Note: the PDK is modified. The flow below ran on ASAP7 with modified .lib files, in which the cells' delays, pin capacitances and power were randomly rescaled. The results are therefore not those of the original ASAP7. The other PDK files (.lef, .gds, wire RC) are unchanged.

[src/rtl/axis_prog_loader.sv]
// -----------------------------------------------------------------------------
// axis_prog_loader
//
// Accepts program-load packets on an AXI-Stream slave and scatters them into
// the CPU's instruction memory (byte-wide), immediates table (32-bit) or
// jump-offset table (8-bit). The first word of each packet is a header that
// selects the target ([31:28]) and the start address ([15:0]). Instruction
// words are unpacked into four byte writes, little byte first, which throttles
// the stream to one word per four cycles. Unknown targets are drained and
// flagged on the sticky err output.
//
// Ports
//   clk, rst                  clock, synchronous active-high reset
//   prog_TDATA/TVALID/TLAST   program stream in
//   prog_TREADY               program stream ready (depends on state only)
//   inst_mem_wr_addr/data/en  instruction memory write port (registered)
//   imm_wr_addr/data/en       immediates table write port (registered)
//   jmp_off_wr_addr/data/en   jump-offset table write port (registered)
//   loading                   packet in progress; CPU is held in reset on it
//   done                      one-cycle pulse after the last write of a packet
//   err                       sticky: a header with an invalid target was seen
// -----------------------------------------------------------------------------
module axis_prog_loader #(
    parameter int CODE_ADDR_WIDTH = 10
) (
    input  logic                       clk,
    input  logic                       rst,
    input  logic [31:0]                prog_TDATA,
    input  logic                       prog_TVALID,
    output logic                       prog_TREADY,
    input  logic                       prog_TLAST,
    output logic [CODE_ADDR_WIDTH-1:0] inst_mem_wr_addr,
    output logic [7:0]                 inst_mem_wr_data,
    output logic                       inst_mem_wr_en,
    output logic [3:0]                 imm_wr_addr,
    output logic [31:0]                imm_wr_data,
    output logic                       imm_wr_en,
    output logic [3:0]                 jmp_off_wr_addr,
    output logic [7:0]                 jmp_off_wr_data,
    output logic                       jmp_off_wr_en,
    output logic                       loading,
    output logic                       done,
    output logic                       err
);

    typedef enum logic [2:0] {
        ST_HDR        = 3'd0,
        ST_INST_WORD  = 3'd1,
        ST_INST_BYTES = 3'd2,
        ST_IMM        = 3'd3,
        ST_JMP        = 3'd4,
        ST_DRAIN      = 3'd5
    } state_t;

    localparam logic [CODE_ADDR_WIDTH-1:0] INST_PTR_ONE = {{(CODE_ADDR_WIDTH-1){1'b0}}, 1'b1};

    state_t                     state_r;
    logic [CODE_ADDR_WIDTH-1:0] inst_ptr_r;
    logic [3:0]                 tbl_ptr_r;
    logic [31:0]                word_r;
    logic                       last_r;
    logic [1:0]                 byte_idx_r;
    logic                       tready_r;
    logic                       fin_r;
    logic                       done_r;
    logic                       loading_r;
    logic                       err_r;
    logic [CODE_ADDR_WIDTH-1:0] inst_addr_r;
    logic [7:0]                 inst_data_r;
    logic                       inst_en_r;
    logic [3:0]                 imm_addr_r;
    logic [31:0]                imm_data_r;
    logic                       imm_en_r;
    logic [3:0]                 jmp_addr_r;
    logic [7:0]                 jmp_data_r;
    logic                       jmp_en_r;
    logic                       hs_s;

    // Selects one byte of the latched instruction word, byte 0 = bits [7:0].
    function automatic logic [7:0] sel_byte(input logic [31:0] w, input logic [1:0] idx);
        logic [7:0] b;
        case (idx)
            2'd0:    b = w[7:0];
            2'd1:    b = w[15:8];
            2'd2:    b = w[23:16];
            2'd3:    b = w[31:24];
            default: b = 8'h00;
        endcase
        return b;
    endfunction

    // Handshake: TREADY is a registered copy of "next state is not INST_BYTES",
    // so it is low during reset and never looks at TVALID.
    assign hs_s = prog_TVALID & tready_r;

    // Loader FSM with all write ports and status outputs registered.
    always_ff @(posedge clk) begin
        if (rst) begin
            state_r     <= ST_HDR;
            inst_ptr_r  <= {CODE_ADDR_WIDTH{1'b0}};
            tbl_ptr_r   <= 4'd0;
            word_r      <= 32'd0;
            last_r      <= 1'b0;
            byte_idx_r  <= 2'd0;
            tready_r    <= 1'b0;
            fin_r       <= 1'b0;
            done_r      <= 1'b0;
            loading_r   <= 1'b0;
            err_r       <= 1'b0;
            inst_addr_r <= {CODE_ADDR_WIDTH{1'b0}};
            inst_data_r <= 8'd0;
            inst_en_r   <= 1'b0;
            imm_addr_r  <= 4'd0;
            imm_data_r  <= 32'd0;
            imm_en_r    <= 1'b0;
            jmp_addr_r  <= 4'd0;
            jmp_data_r  <= 8'd0;
            jmp_en_r    <= 1'b0;
        end else begin
            inst_en_r <= 1'b0;
            imm_en_r  <= 1'b0;
            jmp_en_r  <= 1'b0;
            tready_r  <= 1'b1;
            // fin_r marks the cycle of the final write; done follows one cycle later.
            fin_r     <= 1'b0;
            done_r    <= fin_r;
            // loading stays high through the done cycle and drops after it;
            // a header accepted in that same cycle re-asserts it below.
            if (done_r) begin
                loading_r <= 1'b0;
            end else begin
                loading_r <= loading_r;
            end

            case (state_r)
                ST_HDR: begin
                    if (hs_s) begin
                        inst_ptr_r <= prog_TDATA[CODE_ADDR_WIDTH-1:0];
                        tbl_ptr_r  <= prog_TDATA[3:0];
                        if (prog_TDATA[31:28] > 4'd2) begin
                            err_r <= 1'b1;
                        end else begin
                            err_r <= err_r;
                        end
                        if (prog_TLAST) begin
                            // Zero-length packet: no writes; valid targets still report done.
                            state_r <= ST_HDR;
                            if (prog_TDATA[31:28] <= 4'd2) begin
                                done_r <= 1'b1;
                            end else begin
                                done_r <= fin_r;
                            end
                        end else begin
                            loading_r <= 1'b1;
                            case (prog_TDATA[31:28])
                                4'd0:    state_r <= ST_INST_WORD;
                                4'd1:    state_r <= ST_IMM;
                                4'd2:    state_r <= ST_JMP;
                                default: state_r <= ST_DRAIN;
                            endcase
                        end
                    end else begin
                        state_r <= ST_HDR;
                    end
                end

                ST_INST_WORD: begin
                    if (hs_s) begin
                        word_r      <= prog_TDATA;
                        last_r      <= prog_TLAST;
                        inst_en_r   <= 1'b1;
                        inst_addr_r <= inst_ptr_r;
                        inst_data_r <= prog_TDATA[7:0];
                        inst_ptr_r  <= inst_ptr_r + INST_PTR_ONE;
                        byte_idx_r  <= 2'd1;
                        tready_r    <= 1'b0;
                        state_r     <= ST_INST_BYTES;
                    end else begin
                        state_r <= ST_INST_WORD;
                    end
                end

                ST_INST_BYTES: begin
                    inst_en_r   <= 1'b1;
                    inst_addr_r <= inst_ptr_r;
                    inst_data_r <= sel_byte(word_r, byte_idx_r);
                    inst_ptr_r  <= inst_ptr_r + INST_PTR_ONE;
                    byte_idx_r  <= byte_idx_r + 2'd1;
                    if (byte_idx_r == 2'd3) begin
                        if (last_r) begin
                            state_r <= ST_HDR;
                            fin_r   <= 1'b1;
                        end else begin
                            state_r <= ST_INST_WORD;
                        end
                    end else begin
                        tready_r <= 1'b0;
                        state_r  <= ST_INST_BYTES;
                    end
                end

                ST_IMM: begin
                    if (hs_s) begin
                        imm_en_r   <= 1'b1;
                        imm_addr_r <= tbl_ptr_r;
                        imm_data_r <= prog_TDATA;
                        tbl_ptr_r  <= tbl_ptr_r + 4'd1;
                        if (prog_TLAST) begin
                            state_r <= ST_HDR;
                            fin_r   <= 1'b1;
                        end else begin
                            state_r <= ST_IMM;
                        end
                    end else begin
                        state_r <= ST_IMM;
                    end
                end

                ST_JMP: begin
                    if (hs_s) begin
                        jmp_en_r   <= 1'b1;
                        jmp_addr_r <= tbl_ptr_r;
                        jmp_data_r <= prog_TDATA[7:0];
                        tbl_ptr_r  <= tbl_ptr_r + 4'd1;
                        if (prog_TLAST) begin
                            state_r <= ST_HDR;
                            fin_r   <= 1'b1;
                        end else begin
                            state_r <= ST_JMP;
                        end
                    end else begin
                        state_r <= ST_JMP;
                    end
                end

                ST_DRAIN: begin
                    // Discarded packet ends without a done pulse.
                    if (hs_s && prog_TLAST) begin
                        state_r   <= ST_HDR;
                        loading_r <= 1'b0;
                    end else begin
                        state_r <= ST_DRAIN;
                    end
                end

                default: begin
                    state_r <= ST_HDR;
                end
            endcase
        end
    end

    assign prog_TREADY      = tready_r;
    assign inst_mem_wr_addr = inst_addr_r;
    assign inst_mem_wr_data = inst_data_r;
    assign inst_mem_wr_en   = inst_en_r;
    assign imm_wr_addr      = imm_addr_r;
    assign imm_wr_data      = imm_data_r;
    assign imm_wr_en        = imm_en_r;
    assign jmp_off_wr_addr  = jmp_addr_r;
    assign jmp_off_wr_data  = jmp_data_r;
    assign jmp_off_wr_en    = jmp_en_r;
    assign loading          = loading_r;
    assign done             = done_r;
    assign err              = err_r;

endmodule

[config.mk]
export PLATFORM = asap7
export DESIGN_NAME = axis_prog_loader
export DESIGN_NICKNAME = d
export VERILOG_FILES = /design/src/rtl/axis_prog_loader.sv
export SDC_FILE = /design/constraint.sdc
export NUM_CORES = 1
export LEC_CHECK = 0
export BUFFER_PORTS_ARGS = -buffer_cell BUFx2_ASAP7_75t_R
export CORE_UTILIZATION = 60
export CORNER = TC
export CTS_CLUSTER_DIAMETER = 30
export DETAILED_ROUTE_END_ITERATION = 7
export PLACE_DENSITY = 0.86
export SLEW_MARGIN = 20
export SYNTH_ARGS = -nofsm -noshare
export SYNTH_HDL_FRONTEND = slang
export SYNTH_SLANG_ARGS = --single-unit
export TC_NLDM_LIB_FILES = /design/modified/asap7sc7p5t_AO_RVT_TT_nldm_211120.lib /design/modified/asap7sc7p5t_INVBUF_RVT_TT_nldm_220122.lib /design/modified/asap7sc7p5t_OA_RVT_TT_nldm_211120.lib /design/modified/asap7sc7p5t_SIMPLE_RVT_TT_nldm_211120.lib /design/modified/asap7sc7p5t_SEQ_RVT_TT_nldm_220123.lib
export TNS_END_PERCENT = 100
[constraint.sdc]
# times in ps, capacitances in fF
create_clock -name clk -period 468 [get_ports clk]
set_input_delay 93.6 -clock clk [delete_from_list [all_inputs] [get_ports clk]]
set_output_delay 93.6 -clock clk [all_outputs]
set_load 1 [all_outputs]
[asap7_excerpts/config.mk]
# From asap7/config.mk (excerpt)
# The design's config.mk overrides what is set with ?=.
export DONT_USE_CELLS          = *x1p*_ASAP7* *xp*_ASAP7*
export DONT_USE_CELLS          += SDF* ICG*
export PLACE_DENSITY ?= 0.60
export MIN_ROUTING_LAYER       ?= M2
export MIN_CLK_ROUTING_LAYER   ?= M4
export MAX_ROUTING_LAYER       ?= M7
[asap7_excerpts/tech.lef]
# From asap7/lef/asap7_tech_1x_201209.lef (excerpt)
LAYER M1
  TYPE ROUTING ;
  DIRECTION VERTICAL ;
  PITCH 0.036 ;
  WIDTH 0.018 ;
END M1
LAYER M2
  TYPE ROUTING ;
  DIRECTION HORIZONTAL ;
  WIDTH 0.018 ;
  PITCH 0.045 0.036 ;
END M2
LAYER M3
  TYPE ROUTING ;
  DIRECTION VERTICAL ;
  PITCH 0.036 ;
  WIDTH 0.018 ;
END M3
LAYER M4
  TYPE ROUTING ;
  DIRECTION HORIZONTAL ;
  PITCH 0.048 ;
  WIDTH 0.024 ;
END M4
LAYER M5
  TYPE ROUTING ;
  DIRECTION VERTICAL ;
  PITCH 0.048 ;
  WIDTH 0.024 ;
END M5
LAYER M6
  TYPE ROUTING ;
  DIRECTION HORIZONTAL ;
  PITCH 0.064 ;
  WIDTH 0.032 ;
END M6
LAYER M7
  TYPE ROUTING ;
  DIRECTION VERTICAL ;
  PITCH 0.064 ;
  WIDTH 0.032 ;
  TYPE ROUTING ;
  DIRECTION VERTICAL ;
END M7
# From asap7/lef/asap7sc7p5t_28_R_1x_220121a.lef (excerpt)
SITE asap7sc7p5t
  CLASS CORE ;
  SIZE 0.054 BY 0.270 ;
END asap7sc7p5t
[asap7_excerpts/setRC.tcl]
# From asap7/setRC.tcl (excerpt)
# kohm/um and fF/um, for estimates until the routed wires are extracted.
set_layer_rc -layer M2 -resistance 4.62311E-02 -capacitance 1.84542E-01
set_layer_rc -layer M3 -resistance 3.63251E-02 -capacitance 1.53955E-01
set_layer_rc -layer M4 -resistance 2.03083E-02 -capacitance 1.89434E-01
set_layer_rc -layer M5 -resistance 1.93005E-02 -capacitance 1.71593E-01
set_layer_rc -layer M6 -resistance 1.18619E-02 -capacitance 1.76146E-01
set_layer_rc -layer M7 -resistance 1.25311E-02 -capacitance 1.47030E-01
set_wire_rc -signal -resistance 3.23151E-02 -capacitance 1.73323E-01
set_wire_rc -clock -resistance 5.13971E-02 -capacitance 1.44549E-01
[asap7_excerpts/modified/cells.lib]
/* Modified .lib (not the original ASAP7 values) */
/* Excerpt of the modified library that the flow read. It holds, for a selection of cell families,
   the type with the most instances after synthesis (run 1). It also covers part of the worst setup
   path after synthesis (run 1). Delay tables are given for some arcs of that path, cut to the rows
   and columns near its slews and loads. Where several tables fit an arc's edges, the slowest sets
   its delay; tables that set no delay on this path are left out. The other tables are samples, cut
   to their first index points. Units and nominal conditions, the same in each file, are given once.
   Other cells, attributes and tables are omitted. */
/* /design/modified/asap7sc7p5t_AO_RVT_TT_nldm_211120.lib (modified) */
library (asap7sc7p5t_AO_RVT_TT_nldm_211120) {
  delay_model : table_lookup;
  capacitive_load_unit (1,ff);
  leakage_power_unit : "1pW";
  time_unit : "1ps";
  voltage_unit : "1V";
  nom_voltage : 0.7;
  lu_table_template (delay_template_7x7_x1) {
    variable_1 : input_net_transition;
    variable_2 : total_output_net_capacitance;
  }
  cell (AO21x1_ASAP7_75t_R) {
    area : 0.08748;
    leakage_power () {
      value : 55.8132;
    }
    pin (Y) {
      direction : output;
      function : "(A1 * A2) + (B)";
    }
    pin (A1) {
      direction : input;
      capacitance : 0.45594;
      rise_capacitance : 0.45594;
      fall_capacitance : 0.448933;
    }
    pin (A2) {
      direction : input;
      capacitance : 0.467416;
      rise_capacitance : 0.467416;
      fall_capacitance : 0.46708;
    }
    pin (B) {
      direction : input;
      capacitance : 0.468004;
      rise_capacitance : 0.462898;
      fall_capacitance : 0.468004;
    }
  }
  cell (AOI21x1_ASAP7_75t_R) {
    area : 0.11664;
    pin (Y) {
      direction : output;
      function : "(!A1 * !B) + (!A2 * !B)";
      timing () {
        related_pin : "A1";
        timing_sense : negative_unate;
        timing_type : combinational;
        cell_rise (delay_template_7x7_x1) {
          index_1 ("5, 10, 20, 40");
          index_2 ("0.36, 0.72");
          values ( \
            "8.38847, 9.95722", \
            "9.66889, 11.2228", \
            "11.5793, 13.4499", \
            "14.3049, 16.593" \
          );
        }
      }
    }
    pin (A1) {
      direction : input;
      capacitance : 0.912266;
      rise_capacitance : 0.901041;
      fall_capacitance : 0.912266;
    }
    pin (A2) {
      direction : input;
      capacitance : 0.789897;
      rise_capacitance : 0.789897;
      fall_capacitance : 0.789221;
    }
    pin (B) {
      direction : input;
      capacitance : 0.930183;
      rise_capacitance : 0.930183;
      fall_capacitance : 0.928568;
    }
  }
}
/* /design/modified/asap7sc7p5t_INVBUF_RVT_TT_nldm_220122.lib (modified) */
library (asap7sc7p5t_INVBUF_RVT_TT_nldm_211120) {
  lu_table_template (delay_template_7x7_x1) {
    variable_1 : input_net_transition;
    variable_2 : total_output_net_capacitance;
  }
  cell (BUFx2_ASAP7_75t_R) {
    area : 0.0729;
    leakage_power () {
      value : 60.0274;
    }
    pin (Y) {
      direction : output;
      function : "A";
    }
    pin (A) {
      direction : input;
      capacitance : 0.657163;
      rise_capacitance : 0.657163;
      fall_capacitance : 0.657103;
    }
  }
  cell (BUFx6f_ASAP7_75t_R) {
    area : 0.1458;
    pin (Y) {
      direction : output;
      function : "A";
      timing () {
        related_pin : "A";
        timing_sense : positive_unate;
        timing_type : combinational;
        cell_fall (delay_template_7x7_x1) {
          index_1 ("5, 10, 20, 40");
          index_2 ("2.88, 5.76, 11.52");
          values ( \
            "16.3315, 18.6474, 22.52", \
            "18.2164, 20.5343, 24.4147", \
            "21.8982, 24.1833, 28.0641", \
            "28.0919, 30.4904, 34.506" \
          );
        }
      }
    }
    pin (A) {
      direction : input;
      capacitance : 1.47953;
      rise_capacitance : 1.47808;
      fall_capacitance : 1.47953;
    }
  }
  cell (INVx1_ASAP7_75t_R) {
    area : 0.04374;
    leakage_power () {
      value : 21.9983;
    }
    pin (Y) {
      direction : output;
      function : "!A";
      timing () {
        related_pin : "A";
        timing_sense : negative_unate;
        timing_type : combinational;
        cell_fall (delay_template_7x7_x1) {
          index_1 ("5, 10, 20");
          index_2 ("0.72, 1.44, 2.88");
          values ( \
            "4.74409, 6.63301, 10.3317", \
            "6.09329, 8.02608, 11.7211", \
            "7.98382, 10.5657, 14.5373" \
          );
        }
      }
    }
    pin (A) {
      direction : input;
      capacitance : 0.68812;
      rise_capacitance : 0.68812;
      fall_capacitance : 0.687808;
    }
  }
}
/* /design/modified/asap7sc7p5t_OA_RVT_TT_nldm_211120.lib (modified) */
library (asap7sc7p5t_OA_RVT_TT_nldm_211120) {
  lu_table_template (delay_template_7x7_x1) {
    variable_1 : input_net_transition;
    variable_2 : total_output_net_capacitance;
  }
  power_lut_template (power_template_7x7_x1) {
    variable_1 : input_transition_time;
    variable_2 : total_output_net_capacitance;
  }
  cell (OA211x2_ASAP7_75t_R) {
    area : 0.11664;
    leakage_power () {
      value : 136.264;
    }
    pin (Y) {
      direction : output;
      function : "(A1 * B * C) + (A2 * B * C)";
      timing () {
        related_pin : "C";
        timing_sense : positive_unate;
        timing_type : combinational;
        when : "(A1 * A2 * B)";
        cell_fall (delay_template_7x7_x1) {
          index_1 ("10, 20, 40");
          index_2 ("1.44, 2.88");
          values ( \
            "47.9234, 52.9807", \
            "52.209, 57.2608", \
            "61.7198, 66.7642" \
          );
        }
      }
      internal_power () {
        related_pin : "C";
        when : "(!A1 * A2 * B)";
        rise_power (power_template_7x7_x1) {
          index_1 ("5, 10");
          index_2 ("1.44, 2.88, 5.76");
          values ( \
            "0.182451, 0.188444, 0.196101", \
            "0.18054, 0.186668, 0.194851" \
          );
        }
      }
    }
    pin (A1) {
      direction : input;
      capacitance : 0.483211;
      rise_capacitance : 0.478292;
      fall_capacitance : 0.483211;
    }
    pin (A2) {
      direction : input;
      capacitance : 0.511739;
      rise_capacitance : 0.511484;
      fall_capacitance : 0.511739;
    }
    pin (B) {
      direction : input;
      capacitance : 0.389874;
      rise_capacitance : 0.389874;
      fall_capacitance : 0.383674;
    }
    pin (C) {
      direction : input;
      capacitance : 0.400409;
      rise_capacitance : 0.400409;
      fall_capacitance : 0.391897;
    }
  }
}
/* /design/modified/asap7sc7p5t_SIMPLE_RVT_TT_nldm_211120.lib (modified) */
library (asap7sc7p5t_SIMPLE_RVT_TT_nldm_211120) {
  lu_table_template (delay_template_7x7_x1) {
    variable_1 : input_net_transition;
    variable_2 : total_output_net_capacitance;
  }
  power_lut_template (power_template_7x7_x1) {
    variable_1 : input_transition_time;
    variable_2 : total_output_net_capacitance;
  }
  cell (AND2x2_ASAP7_75t_R) {
    area : 0.08748;
    leakage_power () {
      value : 70.3994;
    }
    pin (Y) {
      direction : output;
      function : "(A * B)";
      timing () {
        related_pin : "A";
        timing_sense : positive_unate;
        timing_type : combinational;
        cell_rise (delay_template_7x7_x1) {
          index_1 ("5, 10");
          index_2 ("1.44, 2.88, 5.76");
          values ( \
            "19.2292, 22.775, 28.9356", \
            "20.4278, 23.963, 30.1472" \
          );
        }
      }
    }
    pin (A) {
      direction : input;
      capacitance : 0.531659;
      rise_capacitance : 0.531659;
      fall_capacitance : 0.517113;
    }
    pin (B) {
      direction : input;
      capacitance : 0.578954;
      rise_capacitance : 0.578627;
      fall_capacitance : 0.578954;
    }
  }
  cell (NAND2x1_ASAP7_75t_R) {
    area : 0.08748;
    leakage_power () {
      value : 63.8648;
    }
    pin (Y) {
      direction : output;
      function : "(!A) + (!B)";
      timing () {
        related_pin : "A";
        timing_sense : negative_unate;
        timing_type : combinational;
        cell_rise (delay_template_7x7_x1) {
          index_1 ("5, 10, 20");
          index_2 ("0.72, 1.44, 2.88");
          values ( \
            "7.05643, 9.07208, 13.0035", \
            "8.2229, 10.3047, 14.223", \
            "10.7105, 12.7531, 16.7199" \
          );
        }
      }
    }
    pin (A) {
      direction : input;
      capacitance : 0.960478;
      rise_capacitance : 0.960478;
      fall_capacitance : 0.925352;
    }
    pin (B) {
      direction : input;
      capacitance : 0.960621;
      rise_capacitance : 0.959178;
      fall_capacitance : 0.960621;
    }
  }
  cell (NOR2x1_ASAP7_75t_R) {
    area : 0.08748;
    leakage_power () {
      value : 42.6727;
    }
    pin (Y) {
      direction : output;
      function : "(!A * !B)";
      timing () {
        related_pin : "A";
        timing_sense : negative_unate;
        timing_type : combinational;
        cell_rise (delay_template_7x7_x1) {
          index_1 ("5, 10, 20");
          index_2 ("0.72, 1.44, 2.88");
          values ( \
            "8.73638, 11.3774, 16.5801", \
            "10.1517, 12.8136, 18.0434", \
            "12.3989, 15.3609, 20.6188" \
          );
        }
      }
    }
    pin (A) {
      direction : input;
      capacitance : 1.26171;
      rise_capacitance : 1.21432;
      fall_capacitance : 1.26171;
    }
    pin (B) {
      direction : input;
      capacitance : 1.28165;
      rise_capacitance : 1.28165;
      fall_capacitance : 1.27853;
    }
  }
  cell (OR3x1_ASAP7_75t_R) {
    area : 0.08748;
    leakage_power () {
      value : 60.2598;
    }
    pin (Y) {
      direction : output;
      function : "(A) + (B) + (C)";
      internal_power () {
        related_pin : "C";
        rise_power (power_template_7x7_x1) {
          index_1 ("5, 10, 20");
          index_2 ("0.72, 1.44, 2.88");
          values ( \
            "0.136204, 0.141902, 0.146819", \
            "0.131182, 0.136775, 0.142583", \
            "0.125955, 0.130328, 0.135107" \
          );
        }
      }
    }
    pin (A) {
      direction : input;
      capacitance : 0.627;
      rise_capacitance : 0.627;
      fall_capacitance : 0.624777;
    }
    pin (B) {
      direction : input;
      capacitance : 0.586246;
      rise_capacitance : 0.574248;
      fall_capacitance : 0.586246;
    }
    pin (C) {
      direction : input;
      capacitance : 0.586549;
      rise_capacitance : 0.573431;
      fall_capacitance : 0.586549;
    }
  }
  cell (OR5x1_ASAP7_75t_R) {
    area : 0.11664;
    pin (Y) {
      direction : output;
      function : "(A) + (B) + (C) + (D) + (E)";
      timing () {
        related_pin : "E";
        timing_sense : positive_unate;
        timing_type : combinational;
        cell_fall (delay_template_7x7_x1) {
          index_1 ("5, 10");
          index_2 ("1.44, 2.88");
          values ( \
            "40.4885, 46.3561", \
            "41.3513, 47.2529" \
          );
        }
      }
    }
    pin (A) {
      direction : input;
      capacitance : 0.547661;
      rise_capacitance : 0.547661;
      fall_capacitance : 0.546215;
    }
    pin (B) {
      direction : input;
      capacitance : 0.497847;
      rise_capacitance : 0.485645;
      fall_capacitance : 0.497847;
    }
    pin (C) {
      direction : input;
      capacitance : 0.496086;
      rise_capacitance : 0.483535;
      fall_capacitance : 0.496086;
    }
    pin (D) {
      direction : input;
      capacitance : 0.496754;
      rise_capacitance : 0.484463;
      fall_capacitance : 0.496754;
    }
    pin (E) {
      direction : input;
      capacitance : 0.536301;
      rise_capacitance : 0.52312;
      fall_capacitance : 0.536301;
    }
  }
  cell (XOR2x2_ASAP7_75t_R) {
    area : 0.16038;
    leakage_power () {
      value : 198.615;
    }
    pin (Y) {
      direction : output;
      function : "(A * !B) + (!A * B)";
      timing () {
        related_pin : "A";
        timing_sense : positive_unate;
        timing_type : combinational;
        when : "!B";
        cell_rise (delay_template_7x7_x1) {
          index_1 ("5, 10");
          index_2 ("1.44, 2.88");
          values ( \
            "22.1734, 25.9339", \
            "23.3346, 27.0925" \
          );
        }
      }
    }
    pin (A) {
      direction : input;
      capacitance : 1.01292;
      rise_capacitance : 0.923062;
      fall_capacitance : 1.01292;
    }
    pin (B) {
      direction : input;
      capacitance : 1.06923;
      rise_capacitance : 1.06923;
      fall_capacitance : 1.06077;
    }
  }
}
/* /design/modified/asap7sc7p5t_SEQ_RVT_TT_nldm_220123.lib (modified) */
library (asap7sc7p5t_SEQ_RVT_TT_nldm_220123) {
  lu_table_template (delay_template_7x7) {
    variable_1 : input_net_transition;
    variable_2 : total_output_net_capacitance;
  }
  power_lut_template (passive_power_template_7x1) {
    variable_1 : input_transition_time;
  }
  cell (DFFHQNx1_ASAP7_75t_R) {
    area : 0.2916;
    leakage_power () {
      value : 124.058;
    }
    pin (QN) {
      direction : output;
      function : "IQN";
      timing () {
        related_pin : "CLK";
        timing_sense : non_unate;
        timing_type : rising_edge;
        cell_rise (delay_template_7x7) {
          index_1 ("5, 10");
          index_2 ("0.72, 1.44");
          values ( \
            "41.7282, 46.0651", \
            "43.2641, 47.6058" \
          );
        }
      }
    }
    pin (CLK) {
      direction : input;
      capacitance : 0.403526;
      rise_capacitance : 0.403297;
      fall_capacitance : 0.403526;
      internal_power () {
        when : "(!D * !QN)";
        fall_power (passive_power_template_7x1) {
          index_1 ("5, 10, 20");
          values ( \
            "0.516453, 0.513365, 0.508055" \
          );
        }
      }
    }
    pin (D) {
      direction : input;
      capacitance : 0.474999;
      rise_capacitance : 0.474999;
      fall_capacitance : 0.47235;
    }
    ff (IQN,IQNN) {
      clocked_on : "CLK";
      next_state : "!D";
    }
  }
}
# results with the modified .lib
Cells and area after synthesis (run 1), for the excerpt's cell types
Cells by type: DFFHQNx1 (count 126, area 36.742 µm²); OA211x2 (count 108, area 12.597 µm²); INVx1 (count 107, area 4.680 µm²); OR3x1 (count 59, area 5.161 µm²); NAND2x1 (count 58, area 5.074 µm²); BUFx2 (count 38, area 2.770 µm²); AO21x1 (count 31, area 2.712 µm²); AOI21x1 (count 21, area 2.449 µm²); AND2x2 (count 14, area 1.225 µm²); NOR2x1 (count 13, area 1.137 µm²); BUFx6f (count 5, area 0.729 µm²); OR5x1 (count 4, area 0.467 µm²); XOR2x2 (count 1, area 0.160 µm²); other types (18) (count 76, area 8.733 µm²); total (count 661, area 84.637 µm²).

Worst setup path after synthesis (run 1), arc by arc
No wires, ideal clock.

Path kind: input-to-reg. Input arrival: 93.6 ps.

Arc by arc: INVx1 (arc A->Y, edges rise->fall, input transition 0.0 ps, load 1.12 fF, arc delay 4.4 ps, arrival at the output 98.0 ps); OR5x1 (arc E->Y, edges fall->fall, input transition 6.8 ps, load 2.14 fF, arc delay 43.6 ps, arrival at the output 141.7 ps); BUFx6f (arc A->Y, edges fall->fall, input transition 21.4 ps, load 8.52 fF, arc delay 26.5 ps, arrival at the output 168.2 ps); BUFx6f (arc A->Y, edges fall->fall, input transition 15.0 ps, load 7.94 fF, arc delay 23.8 ps, arrival at the output 192.0 ps); OA211x2 (arc C->Y, edges fall->fall, input transition 14.2 ps, load 0.91 fF, arc delay 47.9 ps, arrival at the output 239.8 ps); AOI21x1 (arc A1->Y, edges fall->rise, input transition 17.1 ps, load 0.48 fF, arc delay 11.6 ps, arrival at the output 251.4 ps).

Arrival time: 251.4 ps. Data required time: 449.9 ps. Setup slack: 198.4 ps.

# results with the modified .lib
==> impl_summary.txt, run 1 <==
----------------------------------------------------
[Outcome]
  Run status ... finished clean

[Final layout]
  Count of antenna diodes in the layout ... 0
  Most common cell after layout, fill and taps aside ... DFFHQNx1_ASAP7_75t_R
  Total number of nets in the final design ... roughly 800
  Growth of design area from synthesis to finish ... 14.5%
  Fraction of final layout cells sized beyond drive strength 1 ... 40.5%
  Number of cells in the finished layout apart from fillers ... approximately 840
  Commonest cells after routing, fill and taps aside ... DFFHQNx1_ASAP7_75t_R (126), OA211x2_ASAP7_75t_R (108), BUFx2_ASAP7_75t_R (108), INVx1_ASAP7_75t_R (106), OR3x1_ASAP7_75t_R (59)

[Global routing]
  Wire length of the first global-routing pass ... 2770 um
  Total global routing track utilization ... roughly 11%
  Total congestion overflow after global routing ... 0
  Maximum number of pins on one net before global-route repair ... 68
  Via count of the first global-routing pass ... roughly 5900

[Setup path]
  Capturing point of the worst reg2reg path ... inst_mem_wr_addr[2]$_SDFFE_PP0P_
  Worst Setup Start Kind ... flip-flop
  Worst Path Arrival ... between 400 and 500 ps
  Capturing element type of the critical path ... flip-flop
  Crit-path max cell delay ... around 87 ps
  Reg2reg setup slack ... 121 ps
  Startpoint of the most critical register-to-register path ... state_r[2]$_SDFF_PP0_
  Slowest cell on crit path ... DFFHQNx1_ASAP7_75t_R
  Ordered cell list for the critical path ... INVx1 -> OR5x1 -> BUFx6f -> NAND2x2 -> NAND2x1 -> OA211x2
  Critical Path Fanout Max ... 26
  Number of cells traversed by the worst register-to-register path ... 6
  Worst setup path category ... reg2reg
  Worst EP required ... between 500 and 600 ps

[STA]
  Measured slew at the worst slew-check pin ... roughly 180 ps
  Setup repair after global routing missed its margin ... false
  Hold Vio Cnt, Final ... 0
  Setup violators final ... 0
  Final period demand of the worst path ... about 350 ps
  Tcrit/Tclk final ... approximately three quarters
  Total negative setup slack ... 0 ps
  Number of pins with negative max-slew slack in the final report ... 0
  Worst Skew ... about 12 ps
  Relative max-transition margin ... a little over two fifths
  Peak clock frequency supported by timing ... around 2.9 GHz

[Detailed routing]
  Routed via count divided by cell count ... between 7 and 8
  Initial DRC Count ... about 160
  DR top layer ... M5
  Routed M2 length ... roughly 600 um
  Vias ... between 6000 and 7000
  Amount of wire on M3 after detailed routing ... approximately 850 um
  Routed wirelength normalized by instance count ... 2.05 um
  Routed Antenna Nets ... 0
  Number of remaining DRC errors ... 0
  Total wirelength of the detailed-routed design ... roughly 1700 um
  Length of the first detailed-routing pass in iterations ... 4
  Detail Route M4 WL ... around 220 um

[Synthesis]
  Total number of yosys warnings ... 1
  Syn_area_per_cell ... approximately 0.13 um^2
  Post-synth net total ... between 600 and 700
  Total of flip-flops plus latches after synthesis ... 126
  Share of the yosys chip area belonging to registers ... 43.4%
  Total standard cell area after synthesis ... 84.6 um^2
  Synthesized instance count ... roughly 660
  Synth cell types ... 31

[Power and ir drop]
  Share of power burned in registers ... a little under half
  Combinational share of power ... under 10%
  P_int ... slightly below 500 uW
  Pwr Density ... 6900 nW/um^2
  Maximum vdd drop ... 3.14 mV
  Net switching component of the power ... approximately 170 uW
  Clk network pwr share ... between 40 and 50%
  Proportion of total power due to net switching ... 25.6%
  Pleak ... around 56 nW

[CTS]
  Clock root buffer ... BUFx4_ASAP7_75t_R
  Count of instances resized after the clock tree is built ... 0
  Clock tree buffer depth ... 2
  Count of hold buffers inserted by post-cts repair ... 0
  Clock slew at the register clock pins of the worst setup and hold paths ... 15 ps
  CTS H-Tree Depth ... 4
  Clock insertion delay at the later pin of the skew report ... a little under 100 ps
  Number of buffers added by the clock tree synthesis step ... 17
  CTS sink count ... approximately 130
  Number of buffers inserted to repair setup after CTS ... 0
  Clock tree from TritonCTS ... built

[Hold path]
  Class of the most critical hold timing path ... in2reg
  Destination of the worst hold path ... state_r[1]$_SDFF_PP0_
  Worst hold path startpoint ... prog_TLAST
  Cell count of the worst hold path ... 3

[Floorplanning]
  Area of the placeable core ... ~140 um^2
  X dimension of the die ... between 10 and 15 um
  Starting utilization of the core area ... roughly three fifths
  Row Count ... 43
  DIE AREA ... just under 200 um^2
  Die Y ... about 14 um
  Top-Level Pins ... 109

[Placed design]
  Hpwl dp ... roughly 1200 um
  DP Cell Count ... 812
  Gpl congestion ... about 0.56
  Count of buffers from port buffering ... ~110

[Job]
  Count of max-cap constraint violations ... 0

----------------------------------------------------
==> worst max path at each step <==
stage,startpoint,endpoint,slack (ps),cells after the start
6_report,state_r[2]$_SDFF_PP0_,inst_mem_wr_addr[2]$_SDFFE_PP0P_,121,6
2_1_floorplan,prog_TVALID,state_r[1]$_SDFF_PP0_,198,6
4_1_cts,state_r[2]$_SDFF_PP0_,word_r[24]$_SDFFE_PP0P_,130,5
5_1_grt,state_r[2]$_SDFF_PP0_,inst_mem_wr_addr[2]$_SDFFE_PP0P_,118,6
3_3_place_gp,prog_TVALID,inst_mem_wr_addr[2]$_SDFFE_PP0P_,122,6
3_5_place_dp,prog_TVALID,inst_mem_wr_addr[8]$_SDFFE_PP0P_,118,6
==> worst max-delay path: cells and delay by family (launching register included) <==
family | cells | cell delay, ps
simple gates | 3 | 114
flops | 1 | 87
buf+inv | 2 | 80
compound gates | 1 | 43
==> cell usage after synthesis <==
master,n,share of area (%)
AND2x2_ASAP7_75t_R,14,1.4
AND2x4_ASAP7_75t_R,1,0.17
AND3x1_ASAP7_75t_R,6,0.62
AND3x2_ASAP7_75t_R,1,0.12
AND4x2_ASAP7_75t_R,1,0.14
AND5x2_ASAP7_75t_R,1,0.34
AO21x1_ASAP7_75t_R,31,3.2
AO22x1_ASAP7_75t_R,2,0.31
AO32x1_ASAP7_75t_R,4,0.55
AOI211x1_ASAP7_75t_R,10,2.1
AOI21x1_ASAP7_75t_R,21,2.9
AOI221x1_ASAP7_75t_R,1,0.24
BUFx2_ASAP7_75t_R,38,3.3
BUFx3_ASAP7_75t_R,8,0.83
BUFx6f_ASAP7_75t_R,5,0.86
DFFHQNx1_ASAP7_75t_R,126,43
INVx1_ASAP7_75t_R,107,5.5
INVx2_ASAP7_75t_R,1,0.069
NAND2x1_ASAP7_75t_R,58,6.0
NAND2x2_ASAP7_75t_R,1,0.17
NOR2x1_ASAP7_75t_R,13,1.3
NOR3x1_ASAP7_75t_R,1,0.19
OA211x2_ASAP7_75t_R,108,15
OA21x2_ASAP7_75t_R,12,1.4
OA31x2_ASAP7_75t_R,1,0.26
OAI21x1_ASAP7_75t_R,3,0.41
OR2x2_ASAP7_75t_R,16,1.7
OR3x1_ASAP7_75t_R,59,6.1
OR4x1_ASAP7_75t_R,6,0.72
OR5x1_ASAP7_75t_R,4,0.55
XOR2x2_ASAP7_75t_R,1,0.19
==> per-layer routing <==
metal  vias to the layer above  GRT usage, %
M5                           0          3.81
M1                        2423             -
M4                          64          4.14
M2                        3374          23.9
M7                           -             0
M3                         457          22.4
M6                           0             0
==> power by group through the flow <==
stage,Clock (mW),Sequential [mW],Combinational [mW]
2_1_floorplan,0,0.314,0.0509
3_3_place_gp,0,0.317,0.0620
3_5_place_dp,0,0.317,0.0630
4_1_cts,0.298,0.308,0.0633
5_1_grt,0.309,0.308,0.0667
6_report,0.297,0.308,0.0635
==> through the flow <==
step | total power, mW | util (%) | area, um^2 | worst slack [ps] | hold slack [ps]
6_report | 0.668 | 70.6 | 96.9 | 121 | 31.7
5_1_grt | 0.683 | 70.6 | 96.9 | 118 | 30.3
4_1_cts | 0.669 | 70.6 | 96.9 | 130 | 34.7
3_5_place_dp | 0.380 | 66.8 | 91.7 | 118 | 43.5
3_3_place_gp | 0.379 | 66.8 | 91.7 | 122 | 42.9
2_1_floorplan | 0.365 | - | 84.6 | 198 | 42.1
==> sequential cells by signal (all words and copies together) (netlist names), 2 cells and up <==
name              count
inst_ptr_r           10
jmp_off_wr_data       8
byte_idx_r            2
inst_mem_wr_data      8
imm_wr_data          32
tbl_ptr_r             4
inst_mem_wr_addr     10
state_r               3
jmp_off_wr_addr       4
imm_wr_addr           4
word_r               32
==> cell type report <==
| class | count | area (um^2) |
|---|---|---|
| inverter | 108 | 4.75 |
| tap | 86 | 2.51 |
| timing repair buffer | 116 | 8.75 |
| multi-input combinational | 376 | 39.0 |
| clock buffer | 24 | 4.62 |
| clock inverter | 8 | 0.583 |
| fill | 692 | 40.4 |
| sequential | 126 | 36.7 |
==> cells by family after synthesis <==
group | synth area share, %
xor+xnor | 0.189
compound gates | 26.3
simple gates | 19.6
buf+inv | 10.6
flops | 43.4
Power figures use the tool's default switching activity.
==> run 2, diff against run 1 <==
--- a/config.mk
+++ b/config.mk
@@ -6,11 +6,11 @@
 export NUM_CORES = 1
 export LEC_CHECK = 0
 export BUFFER_PORTS_ARGS = -buffer_cell BUFx2_ASAP7_75t_R
-export CORE_UTILIZATION = 60
+export CORE_UTILIZATION = 52
 export CORNER = TC
 export CTS_CLUSTER_DIAMETER = 30
 export DETAILED_ROUTE_END_ITERATION = 7
-export PLACE_DENSITY = 0.86
+export PLACE_DENSITY = 0.8
 export SLEW_MARGIN = 20
 export SYNTH_ARGS = -nofsm -noshare
 export SYNTH_HDL_FRONTEND = slang
==> constraint.sdc (replaced) <==
# times in ps, capacitances in fF
create_clock -name clk -period 310 [get_ports clk]
set_input_delay 62 -clock clk [delete_from_list [all_inputs] [get_ports clk]]
set_output_delay 62 -clock clk [all_outputs]
set_load 1 [all_outputs]
# results with the modified .lib
==> run 2 against run 1 <==
Effect of this change:
- non-clock buffer count up 10
- count of clock-buffer cells in the layout up 4
- largest power group unchanged
- setup slack worse by 94 ps
- wire length down 0.17%
- hold slack worse by 26 ps
- critical endpoint is now inst_mem_wr_addr[4]$_SDFFE_PP0P_
==> impl_summary.txt, run 2 (synthesis results as in run 1) <==
----------------------------------------------------
[Outcome]
  Run status ... finished clean (unchanged)

[Floorplanning]
  Row Count ... 46 (was 43)
  X dimension of the die ... 14.8 um (was 13.9 um)
  Die Y ... 14.8 um (was 13.9 um)
  Top-Level Pins ... 109 (unchanged)
  Starting utilization of the core area ... 53.7% (was 61.6%)
  DIE AREA ... 218 um^2 (was 193 um^2)
  Area of the placeable core ... 158 um^2 (was 137 um^2)

[Final layout]
  Total number of nets in the final design ... 791 (was 781)
  Commonest cells after routing, fill and taps aside ... DFFHQNx1_ASAP7_75t_R (126), BUFx2_ASAP7_75t_R (109), OA211x2_ASAP7_75t_R (108), INVx1_ASAP7_75t_R (106), OR3x1_ASAP7_75t_R (59) (was DFFHQNx1_ASAP7_75t_R (126), OA211x2_ASAP7_75t_R (108), BUFx2_ASAP7_75t_R (108), INVx1_ASAP7_75t_R (106), OR3x1_ASAP7_75t_R (59))
  Growth of design area from synthesis to finish ... 15.7% (was 14.5%)
  Most common cell after layout, fill and taps aside ... DFFHQNx1_ASAP7_75t_R (unchanged)
  Count of antenna diodes in the layout ... 0 (unchanged)
  Final non-filler cell area ... 97.9 um^2 (was 96.9 um^2)
  Fraction of final layout cells sized beyond drive strength 1 ... 41.2% (was 40.5%)

[Detailed routing]
  Total wirelength of the detailed-routed design ... 1730 um (about the same)
  Routed via count divided by cell count ... 7.23 (was 7.49)
  Initial DRC Count ... 123 (was 156)
  Vias ... 6214 (was 6318)
  Routed Antenna Nets ... 0 (unchanged)
  Routed wirelength normalized by instance count ... 2.01 um (was 2.05 um)
  Number of remaining DRC errors ... 0 (unchanged)
  Length of the first detailed-routing pass in iterations ... 4 (unchanged)

[Power and ir drop]
  P_int ... 754 uW (was 497 uW)
  Pwr Density ... 10200 nW/um^2 (was 6900 nW/um^2)
  Share of power burned in registers ... 46.2% (was 46.0%)
  Clk network pwr share ... 44.0% (was 44.5%)
  Net switching component of the power ... 249 uW (was 171 uW)
  Proportion of total power due to net switching ... 24.9% (was 25.6%)
  Combinational share of power ... 9.8% (was 9.5%)
  Pleak ... 57.3 nW (was 56.5 nW)
  Maximum vdd drop ... 2.99 mV (was 3.14 mV)

[Global routing]
  Total congestion overflow after global routing ... 0 (unchanged)
  Total global routing track utilization ... 9.88% (was 11.1%)
  Wire length of the first global-routing pass ... 2750 um (was 2770 um)
  Via count of the first global-routing pass ... 5757 (was 5873)
  Maximum number of pins on one net before global-route repair ... 42 (was 68)

[CTS]
  CTS H-Tree Depth ... 4 (unchanged)
  Number of buffers inserted to repair setup after CTS ... 0 (unchanged)
  Number of buffers added by the clock tree synthesis step ... 17 (unchanged)
  Clock tree buffer depth ... 2 (unchanged)
  Count of instances resized after the clock tree is built ... 0 (unchanged)
  Clock tree from TritonCTS ... built (unchanged)
  Clock slew at the register clock pins of the worst setup and hold paths ... 15 ps (about the same)
  Count of hold buffers inserted by post-cts repair ... 0 (unchanged)
  Clock root buffer ... BUFx4_ASAP7_75t_R (unchanged)
  CTS sink count ... 126 (unchanged)
  Clock insertion delay at the later pin of the skew report ... 93 ps (was 99 ps)

[Setup path]
  Capturing element type of the critical path ... flip-flop (unchanged)
  Worst EP required ... 394 ps (was 552 ps)
  Worst Path Arrival ... 367 ps (was 431 ps)
  Worst setup path category ... reg2reg (unchanged)
  Critical Path Fanout Max ... 22 (was 26)
  Worst Setup Start Kind ... flip-flop (unchanged)
  Number of cells traversed by the worst register-to-register path ... 4 (was 6)

[Hold path]
  Class of the most critical hold timing path ... in2reg (unchanged)
  Cell count of the worst hold path ... 3 (unchanged)

[Placed design]
  Gpl congestion ... 0.544 (was 0.560)
  Count of buffers from port buffering ... 108 (unchanged)
  Hpwl dp ... 1270 um (was 1220 um)
  Cell area after placement ... 92.8 um^2 (was 91.7 um^2)

[Job]
  Count of max-cap constraint violations ... 0 (unchanged)

[STA]
  Number of pins with negative max-slew slack in the final report ... 0 (unchanged)
  Hold Vio Cnt, Final ... 0 (unchanged)
  Tcrit/Tclk final ... 91.3% (was 74.1%)
  Final period demand of the worst path ... 283 ps (was 347 ps)
  Relative max-transition margin ... 66.5% (was 43.9%)
  Measured slew at the worst slew-check pin ... 107 ps (was 180 ps)
  Setup violators final ... 0 (unchanged)
  Setup repair after global routing missed its margin ... false (unchanged)
  Worst Skew ... 5.60 ps (was 12.3 ps)
  Total negative setup slack ... 0 ps (unchanged)
  Peak clock frequency supported by timing ... 3.53 GHz (was 2.88 GHz)

----------------------------------------------------
[run 2: cell types whose count changed in the layout (fill, tap and decap cells not counted), sizes merged]
cell	change
BUF	+14
INV	-5
[run 2: final cells by class]
cell class	count	area, um^2
fill	769	59.7
inverter	108	4.75
sequential	126	36.7
timing repair buffer	126	9.62
multi-input combinational	376	39.0
tap	92	2.68
clock buffer	28	4.96
clock inverter	3	0.219
[run 2: path summary, 6_finish.rpt]
check / slack (ps) / startpoint / end
worst max-delay path: 27 / state_r[0]$_SDFF_PP0_ / inst_mem_wr_addr[4]$_SDFFE_PP0P_
worst min-delay path: 5 / prog_TDATA[5] / word_r[5]$_SDFFE_PP0P_
worst max register to register: 27 / state_r[0]$_SDFF_PP0_ / inst_mem_wr_addr[4]$_SDFFE_PP0P_
worst min register to register: 43 / fin_r$_SDFF_PP0_ / done$_SDFF_PP0_
[run 2: per-layer routing]
layer	up-vias	global-route usage (%)	wire length [um]
M7	-	0	0
M6	0	0	0
M5	0	3.20	59
M4	67	3.78	184
M3	389	19.7	842
M2	3316	21.5	640
M1	2442	-	-
[run 2: power by group through the flow]
stage          combinational, mW  sequential (mW)  clock [mW]
2_1_floorplan             0.0768            0.474           0
3_3_place_gp              0.0959            0.477           0
3_5_place_dp              0.0974            0.477           0
4_1_cts                   0.0978            0.464       0.444
5_1_grt                    0.103            0.464       0.463
6_report                  0.0980            0.464       0.441
[run 2: critical path, stage by stage, from the launching register on]
cell and delay, ps:
DFFHQNx1_ASAP7_75t_R 75, OR5x1_ASAP7_75t_R 61, BUFx3_ASAP7_75t_R 52, AND2x2_ASAP7_75t_R 39, OA211x2_ASAP7_75t_R 41
[run 2: stage by stage]
| step | total power [mW] | setup WS [ps] | util (%) | hold slack (ps) | instances |
|---|---|---|---|---|---|
| floorplan | 0.551 | 54.5 | - | 42.1 | 661 |
| global placement | 0.573 | 23.0 | 58.9 | 42.8 | 828 |
| detailed placement | 0.574 | 18.6 | 58.9 | 44.2 | 828 |
| finish | 1.00 | 26.8 | 62.1 | 5.42 | 859 |
| global route | 1.03 | 15.8 | 62.1 | 0.548 | 859 |
| CTS | 1.01 | 27.7 | 62.1 | 3.23 | 859 |
